===== config.mk =====
export PLATFORM = asap7
export DESIGN_NAME = dmem_arbiter
export DESIGN_NICKNAME = d
export VERILOG_FILES = /design/src/rtl/dmem_arbiter.sv
export SDC_FILE = /design/constraint.sdc
export NUM_CORES = 1
export LEC_CHECK = 0
export ABC_AREA = 0
export BUFFER_PORTS_ARGS = -buffer_cell BUFx2_ASAP7_75t_R
export CORE_MARGIN = 1.5
export CORE_UTILIZATION = 45
export CORNER = TC
export DETAILED_ROUTE_END_ITERATION = 7
export PLACE_DENSITY = 0.81
export SYNTH_ARGS = -nofsm -noshare
export SYNTH_HDL_FRONTEND = slang
export SYNTH_SLANG_ARGS = --single-unit

===== constraint.sdc =====
# times in ps, capacitances in fF
create_clock -name clk -period 367 [get_ports clk]
set_clock_uncertainty 20 [all_clocks]
set_input_delay 36.7 -clock clk [delete_from_list [all_inputs] [get_ports clk]]
set_output_delay 36.7 -clock clk [all_outputs]
set_load 1 [all_outputs]

===== src/rtl/dmem_arbiter.sv =====
// dmem_arbiter: two-requester (CPU / host loader) arbiter in front of a
// 1024x32 data memory with async read and sync write. Round-robin on
// contention, with a bounded host burst lock. Read data is returned
// registered one cycle after the accepting edge.
// Optional build macro: DMEM_ARB_STATS_EN adds the cpu_stall_cnt output.
module dmem_arbiter #(
  parameter int unsigned ADDR_W   = 10,
  parameter int unsigned DATA_W   = 32,
  parameter int unsigned LOCK_MAX = 16
) (
  input  logic              clk,
  input  logic              rst,
  input  logic              cpu_req,
  input  logic              cpu_we,
  input  logic [ADDR_W-1:0] cpu_addr,
  input  logic [DATA_W-1:0] cpu_wdata,
  output logic              cpu_gnt,
  output logic              cpu_rvalid,
  output logic [DATA_W-1:0] cpu_rdata,
  input  logic              host_req,
  input  logic              host_we,
  input  logic [ADDR_W-1:0] host_addr,
  input  logic [DATA_W-1:0] host_wdata,
  input  logic              host_lock,
  output logic              host_gnt,
  output logic              host_rvalid,
  output logic [DATA_W-1:0] host_rdata,
  output logic [ADDR_W-1:0] mem_a,
  output logic [ADDR_W-1:0] mem_dpra,
  output logic [DATA_W-1:0] mem_d,
  output logic              mem_we,
  input  logic [DATA_W-1:0] mem_dpo
`ifdef DMEM_ARB_STATS_EN
  ,
  output logic [31:0]       cpu_stall_cnt
`endif
);

  // Owner of the previous cycle's grant.
  typedef enum logic [1:0] {
    IDLE,
    CPU_OWN,
    HOST_OWN,
    HOST_LOCK
  } state_e;

  localparam logic [7:0] LockMax = 8'(LOCK_MAX);

  state_e              state_q, state_d;
  logic [7:0]          lock_cnt_q, lock_cnt_d;
  logic                cpu_rvalid_q, host_rvalid_q;
  logic [DATA_W-1:0]   cpu_rdata_q, host_rdata_q;

  // Grant decision: single requester always wins; contention alternates
  // unless the host holds a lock that has not yet used its budget.
  always_comb begin
    cpu_gnt  = 1'b0;
    host_gnt = 1'b0;
    if (!rst) begin
      if (cpu_req && !host_req) begin
        cpu_gnt = 1'b1;
      end else if (host_req && !cpu_req) begin
        host_gnt = 1'b1;
      end else if (cpu_req && host_req) begin
        case (state_q)
          CPU_OWN:   host_gnt = 1'b1;
          HOST_LOCK: begin
            if (lock_cnt_q < LockMax) host_gnt = 1'b1;
            else                      cpu_gnt  = 1'b1;
          end
          default:   cpu_gnt = 1'b1;
        endcase
      end
    end
  end

  // Next owner state and burst-lock budget counter.
  always_comb begin
    state_d = IDLE;
    if (cpu_gnt)       state_d = CPU_OWN;
    else if (host_gnt) state_d = host_lock ? HOST_LOCK : HOST_OWN;

    lock_cnt_d = lock_cnt_q;
    if (cpu_gnt || !host_lock) begin
      lock_cnt_d = '0;
    end else if (host_gnt && cpu_req && lock_cnt_q != 8'hFF) begin
      lock_cnt_d = lock_cnt_q + 8'd1;
    end
  end

  // Memory pin drive from whichever requester holds the grant.
  always_comb begin
    mem_a  = '0;
    mem_d  = '0;
    mem_we = 1'b0;
    if (cpu_gnt) begin
      mem_a  = cpu_addr;
      mem_d  = cpu_wdata;
      mem_we = cpu_we;
    end else if (host_gnt) begin
      mem_a  = host_addr;
      mem_d  = host_wdata;
      mem_we = host_we;
    end
  end

  assign mem_dpra = mem_a;

  // Owner FSM, lock counter and registered read-return path.
  always_ff @(posedge clk) begin
    if (rst) begin
      state_q       <= IDLE;
      lock_cnt_q    <= '0;
      cpu_rvalid_q  <= 1'b0;
      host_rvalid_q <= 1'b0;
      cpu_rdata_q   <= '0;
      host_rdata_q  <= '0;
    end else begin
      state_q       <= state_d;
      lock_cnt_q    <= lock_cnt_d;
      cpu_rvalid_q  <= cpu_gnt && !cpu_we;
      host_rvalid_q <= host_gnt && !host_we;
      if (cpu_gnt && !cpu_we)   cpu_rdata_q  <= mem_dpo;
      if (host_gnt && !host_we) host_rdata_q <= mem_dpo;
    end
  end

  assign cpu_rvalid  = cpu_rvalid_q;
  assign cpu_rdata   = cpu_rdata_q;
  assign host_rvalid = host_rvalid_q;
  assign host_rdata  = host_rdata_q;

`ifdef DMEM_ARB_STATS_EN
  logic [31:0] stall_cnt_q;

  // Saturating count of cycles the CPU requested but was not granted.
  always_ff @(posedge clk) begin
    if (rst) begin
      stall_cnt_q <= '0;
    end else if (cpu_req && !cpu_gnt && stall_cnt_q != '1) begin
      stall_cnt_q <= stall_cnt_q + 32'd1;
    end
  end

  assign cpu_stall_cnt = stall_cnt_q;
`endif

endmodule


==> summary.md, run 1 <==
| Metric | Value |
|---|---|
| DRC | `0` |
| Fin Hold WS | `6.964 ps` |
| Port Buffer Count | `243` |
| Placer Congestion | `0.6539` |
| Top-level I/O count | `244` |
| Final Cycle Share | `102.8%` |
| Vias in the first global route | `4,957` |
| Worst Path Arrival | `321 ps` |
| Main synth FF type | `DFFHQNx1` |
| Setup violators final | `37` |
| Final core utilization | `69.84%` |
| Async SR Flop Fraction | `0%` |
| Setup ws final | `-10.22 ps` |
| Core area | `112.6 µm²` |
| Yosys top cell area share | `42.83%` |
| HP Class | `primary input to register` |
| Layout cell share with drive strength beyond 1 | `64.12%` |
| Post-synthesis cell type count | `25` |
| Status | `finished with violations` |
| Syn nets | `527` |
| Vias per cell | `6.637` |
| Mean Syn Cell Area | `0.1281 µm²` |
| Worst stage delay on the critical path | `64 ps` |
| DRT iter0 DRCs | `109` |
| GRT overflow | `0` |
| Fin area | `78.63 µm²` |
| Largest net degree at the start of global routing | `66` |
| Pwr Density | `7981 mW/mm²` |
| Crit. End Element | `output pin` |
| Largest area contributor in the netlist | `DFFHQNx1` |
| FF+latch count, synth | `76` |
| Num CTS Buffers | `9` |
| Post-route ant nets | `0` |
| Die H | `13.72 µm` |
| DR WL/cell | `2.209 µm` |
| Failing checks | `setup timing` |
| Crit-path cells | `AND4x1, OA211x2, OR2x6, NOR2x2, AO32x1, BUFx3` |
| Critical Path RT | `310 ps` |
| VDD IR max | `4860 µV` |
| Measured slew at the worst slew-check pin | `178.0 ps` |
| Insertion delay to the later sink of the worst-skew pair | `63 ps` |
| Nets@finish | `826` |
| Synthesis Warnings | `1` |
| Max Cap Viol | `0` |
| Most frequent cell after synthesis | `OA21x2` |
| Number of vias in the routed layout | `5,217` |
| Rows | `39` |
| Synthesized instance count | `404` |
| Setup TNS | `-263.3 ps` |
| Clock root cell | `BUFx4` |
| Crit path max fanout | `6` |
| Startpoint types | `register` |
| Initial Utilization | `45.96%` |
| Commonest cells in the synthesized netlist | `OA21x2, DFFHQNx1, INVx1` |
| Clock slew at reported path FFs | `25 ps` |
| Antenna Diode Count | `0` |
| WL M2 | `557 µm` |
| Die width | `13.72 µm` |
| CTS tree | `built` |
| Pleak | `76.29 nW` |
| Clk sinks | `76` |
| Routed wl M4 | `316 µm` |
| Cell area after synthesis | `51.74 µm²` |
| Layout area overhead | `51.96%` |
| CTS H-Tree Depth | `3` |
| GRT Total Usage | `10.64%` |
| Slowest cell on the critical path | `DFFHQNx1` |
| Slew headroom | `44.38%` |
| RSZ-0062 raised after global routing | `yes` |
| Area contributors post-synth | `DFFHQNx1, OA21x2, AO32x1, OAI21x1, INVx1` |
| DRT Wirelength | `1.736 mm` |
| Final hold violations | `0` |
| First-pass GRT wire length | `2.604 mm` |
| DP HPWL | `1.259 mm` |
| Slew Viols, Final | `0` |
| Die area | `188.3 µm²` |
| Placement-stage cell area | `68.73 µm²` |
| 1st-pass router iterations | `5` |
| Critical path type | `register to output pin` |
| Seq/Total Area, Yosys | `42.83%` |
| M3 WL | `778 µm` |
| CTS max path bufs | `2` |
| FMAX | `2651 MHz` |
| Final min period | `377.2 ps` |
==> state kept, by name (all words and copies together) (netlist names) <==
register / cells
host_rdata: 32
lock_cnt_q: 8
host_rvalid: 1
cpu_rvalid: 1
state_q: 2
cpu_rdata: 32
==> cell usage in the layout, fill, tap and decap left out, types with 2 or more instances in the layout <==
master / Yosys / final
AND2x2: 4 / 4
XOR2x2: 2 / 2
AND3x1: 5 / 5
INVx3: 0 / 2
OR2x6: 0 / 2
OR4x1: 5 / 5
BUFx3: 5 / 64
NOR2x2: 1 / 8
BUFx24: 0 / 2
BUFx6f: 1 / 2
BUFx2: 34 / 256
AO21x1: 2 / 2
OA21x2: 96 / 96
OAI21x1: 33 / 33
DFFHQNx1: 76 / 76
INVx1: 72 / 72
OR5x1: 3 / 3
OR3x1: 5 / 5
AO32x1: 43 / 43
BUFx4: 0 / 9
NAND2x1: 6 / 6
OA211x2: 2 / 2
==> worst max-delay path: cells and delay by family (launching register included) <==
family,cells,cell delay [ps]
buffers and inverters,1,23
DFF,1,64
AOI/OAI and AO/OA,2,79
and+or+nand+nor,3,90
==> logic make-up (layout without fill, tap and decap cells) <==
family / count (synthesis) / after routing / synth area share [%]
AO/OA/AOI/OAI: 177 / 177 / 37.08
XOR/XNOR: 2 / 2 / 0.6199
flip-flops: 76 / 76 / 42.83
buffers and inverters: 115 / 411 / 13.13
AND/OR/NAND/NOR: 34 / 42 / 6.340
==> metal layers <==
layer / vias up / share of wire [%] / track usage (%)
M1: 2003 / - / -
M2: 2637 / 32 / 19.43
M3: 468 / 45 / 20.07
M4: 109 / 18 / 8.967
M5: 0 / 4.8 / 4.086
M6: 0 / 0 / 0
M7: - / 0 / 0
==> what timing repair did <==
| action | CTS | global route |
|---|---|---|
| setup buffers | 3 | 4 |
| pin swaps | 13 | 33 |
| setup endpoints to repair | 55 | 54 |
| hold endpoints to repair | 66 | 0 |
| gates resized for setup | 59 | 8 |
| hold buffers | 66 | 0 |
| cloned | 4 | 4 |
==> report_power, final <==
group / internal (mW) / total, mW / switching (mW)
Sequential: 0.262 / 0.271 / 0.00823
Clock: 0.116 / 0.207 / 0.0907
Combinational: 0.0866 / 0.150 / 0.0634
Total: 0.465 / 0.628 / 0.162
==> worst paths after layout <==
| path | depth (start not counted) | to | start | slack [ps] |
|---|---|---|---|---|
| max | 6 | mem_a[6] | lock_cnt_q[6]$_SDFFE_PP0P_ | -10 |
| min | 4 | host_rdata[20]$_SDFFE_PP0P_ | mem_dpo[20] | 7 |
| max reg2reg | 6 | cpu_rdata[8]$_SDFFE_PP0P_ | lock_cnt_q[6]$_SDFFE_PP0P_ | 27 |
| min reg2reg | 2 | cpu_rdata[27]$_SDFFE_PP0P_ | cpu_rdata[27]$_SDFFE_PP0P_ | 47 |
==> cell type report <==
| type | instances | area, µm² |
|---|---|---|
| tap | 78 | 2.274 |
| sequential | 76 | 22.16 |
| timing repair buffer | 322 | 24.60 |
| clock buffer | 13 | 2.070 |
| inverter | 73 | 3.208 |
| multi-input combinational | 221 | 24.07 |
| clock inverter | 3 | 0.2479 |
| fill | 506 | 33.96 |
==> through the flow <==
stage / cells / power (mW) / setup WS (ps)
floorplan: 404 / 0.3529 / 51.30
global placement: 689 / 0.4059 / 27.88
detailed placement: 689 / 0.4076 / 20.32
CTS: 778 / 0.6258 / -12.28
global route: 786 / 0.6443 / -20.51
finish: 786 / 0.6275 / -10.22
Note: power is estimated with default switching activity, not from simulation.
==> inputs of run 2 (changes only) <==
--- a/config.mk
+++ b/config.mk
@@ -5,13 +5,13 @@
 export SDC_FILE = /design/constraint.sdc
 export NUM_CORES = 1
 export LEC_CHECK = 0
-export ABC_AREA = 0
+export ABC_AREA = 1
 export BUFFER_PORTS_ARGS = -buffer_cell BUFx2_ASAP7_75t_R
 export CORE_MARGIN = 1.5
 export CORE_UTILIZATION = 45
 export CORNER = TC
 export DETAILED_ROUTE_END_ITERATION = 7
-export PLACE_DENSITY = 0.81
+export PLACE_DENSITY = 0.78
 export SYNTH_ARGS = -nofsm -noshare
 export SYNTH_HDL_FRONTEND = slang
 export SYNTH_SLANG_ARGS = --single-unit
==> summary.md, run 2 <==
| Metric | Value |
|---|---|
| Max Cap Viol | `0` |
| Layout cell share with drive strength beyond 1 | `46.62%` |
| Initial Utilization | `46.33%` |
| Commonest non-fill, non-tap cell in the layout | `BUFx2` |
| Pleak | `91.55 nW` |
| Top-level I/O count | `244` |
| Post-route ant nets | `0` |
| 1st-pass router iterations | `4` |
| CTS H-Tree Depth | `3` |
| M3 WL | `872 µm` |
| Main synth FF type | `DFFHQNx1` |
| Largest family of logic cells by synthesized area | `compound AO/OA/AOI/OAI gates` |
| Cell area after synthesis | `63.90 µm²` |
| Syn nets | `689` |
| Worst stage delay on the critical path | `62 ps` |
| Final min period | `366.5 ps` |
| Pwr Density | `6628 mW/mm²` |
| DP HPWL | `1.384 mm` |
| Antenna Diode Count | `0` |
| Synthesis Warnings | `1` |
| Fillers | `693` |
| Fin area | `91.84 µm²` |
| Crit path max fanout | `7` |
| Setup violators final | `0` |
| Final Cycle Share | `99.86%` |
| DRT Wirelength | `1.852 mm` |
| Slew headroom | `26.19%` |
| Commonest cells in the synthesized netlist | `INVx1, DFFHQNx1, NAND2x1` |
| Core area | `137.9 µm²` |
| DRC | `0` |
| Die width | `14.92 µm` |
| Post-synthesis cell type count | `17` |
| Measured slew at the worst slew-check pin | `236.2 ps` |
| Yosys top cell area share | `34.68%` |
| DR WL/cell | `1.931 µm` |
| Routed wl M4 | `211 µm` |
| Seq/Total Area, Yosys | `34.68%` |
| Slew Viols, Final | `0` |
| Number of vias in the routed layout | `5,772` |
| Slowest cell on the critical path | `DFFHQNx1` |
| Simple-gate area share of the yosys netlist | `24.82%` |
| Final hold violations | `0` |
| Crit-path cells | `NAND2x1, OAI21x1, NAND2x1, INVx1, NAND2x1, NAND2x2, INVx5, BUFx6f, AO21x1, BUFx2` |
| XOR/XNOR Fraction of Synth Area | `1.004%` |
| Async SR Flop Fraction | `0%` |
| Most frequent cell after synthesis | `INVx1` |
| Insertion delay to the later sink of the worst-skew pair | `62 ps` |
| WL M2 | `633 µm` |
| FMAX | `2729 MHz` |
| Adder-cell share of the synthesized area | `0%` |
| Vias in the first global route | `5,698` |
| Port Buffer Count | `243` |
| Critical path type | `register to output pin` |
| Placer Congestion | `0.6400` |
| Clock root cell | `BUFx4` |
| FF+latch count, synth | `76` |
| GRT Total Usage | `9.881%` |
| Area contributors post-synth | `DFFHQNx1, OAI21x1, NAND2x1, INVx1, AOI21x1` |
| Nets@finish | `992` |
| DRT iter0 DRCs | `33` |
| RSZ-0062 raised after global routing | `yes` |
| Rows | `43` |
| Die H | `14.92 µm` |
| Most frequent cells in the layout | `BUFx2, INVx1, DFFHQNx1` |
| Startpoint types | `register` |
| Final core utilization | `66.59%` |
| Status | `finished clean` |
| Synthesized instance count | `566` |
| Vias per cell | `6.019` |
| Largest net degree at the start of global routing | `66` |
| Crit. End Element | `output pin` |
| Worst Path Arrival | `310 ps` |
| CTS max path bufs | `2` |
| CTS tree | `built` |
| Num CTS Buffers | `9` |
| Layout area overhead | `43.71%` |
| GRT overflow | `0` |
| Clk sinks | `76` |
| HP Class | `primary input to register` |
| First-pass GRT wire length | `2.876 mm` |
| Overall power | `0.6087 mW` |
| Die area | `222.5 µm²` |
| Mean Syn Cell Area | `0.1129 µm²` |
| Largest area contributor in the netlist | `DFFHQNx1` |
| CP most frequent cell | `NAND2x1` |
| VDD IR max | `2957 µV` |
| Clock slew at reported path FFs | `25 ps` |
| Critical Path RT | `310 ps` |
| Placement-stage cell area | `82.01 µm²` |
| Compound-gate portion of the synthesized area | `25.92%` |
[run 2: power breakdown]
group	leakage (nW)	switching, mW	total (mW)	internal, mW
registers	16.8	0.00506	0.261	0.256
logic	71.6	0.0683	0.143	0.0743
clock network	3.10	0.0866	0.205	0.118
total	91.6	0.160	0.609	0.449
[run 2: repair_timing]
item                                   CTS  global route
gates cloned                             3             1
endpoints found under the hold margin   68             0
pin swaps                                5             7
setup endpoints to repair               53            53
gates resized for setup                 40            24
hold buffers                            66             0
setup buffers                            5             5
[run 2: final cells by class]
class,count,area (µm²),area share (%)
Multi-Input combinational cell,329,33.36,36.32
Tap cell,86,2.508,2.731
Clock buffer,14,2.187,2.381
Clock inverter,1,0.07290,0.07938
Inverter,119,5.322,5.795
Timing Repair inverter,1,0.05832,0.06350
Timing Repair Buffer,333,26.17,28.50
Sequential cell,76,22.16,24.13
[run 2: routing by layer]
metal | track usage, % | part of all wire, % | vias up
M1 | - | - | 2306
M2 | 20.23 | 34 | 2911
M5 | 4.456 | 7.3 | 0
M3 | 19.31 | 47 | 407
M6 | 0 | 0 | 0
M4 | 4.404 | 11 | 148
M7 | 0 | 0 | -
[run 2: final timing paths]
check	startpoint	endpoint	slack, ps	cells past startpoint
min reg2reg	cpu_rdata[31]$_SDFFE_PP0P_	cpu_rdata[31]$_SDFFE_PP0P_	49	3
max	lock_cnt_q[7]$_SDFFE_PP0P_	mem_a[7]	0.5	10
min	mem_dpo[15]	cpu_rdata[15]$_SDFFE_PP0P_	5	5
max reg2reg	lock_cnt_q[7]$_SDFFE_PP0P_	host_rdata[6]$_SDFFE_PP0P_	32	9
[run 2: logic make-up (layout without fill, tap and decap cells)]
kind of cell	count (synthesis)	count (layout)
AO/OA/AOI/OAI	153	153
XOR/XNOR	4	4
buffers and inverters	161	468
flip-flops	76	76
AND/OR/NAND/NOR	172	172
[run 2: worst max-delay path, delay by kind of cell (launching register included)]
family          cells  cell delay (ps)
compound gates      2               34
buf+inv             4               72
flops               1               62
simple gates        4               78
[run 2: per-stage QoR]
step | cells | hold slack [ps] | setup slack, ps | setup TNS [ps]
finish | 959 | 5.344 | 0.5259 | 0
global placement | 864 | 40.44 | 30.21 | 0
CTS | 953 | 0.4890 | -6.863 | -218.3
detailed placement | 864 | 41.87 | 23.49 | 0
floorplan | 566 | 21.06 | 39.56 | 0
global route | 959 | 3.033 | -11.35 | -398.0
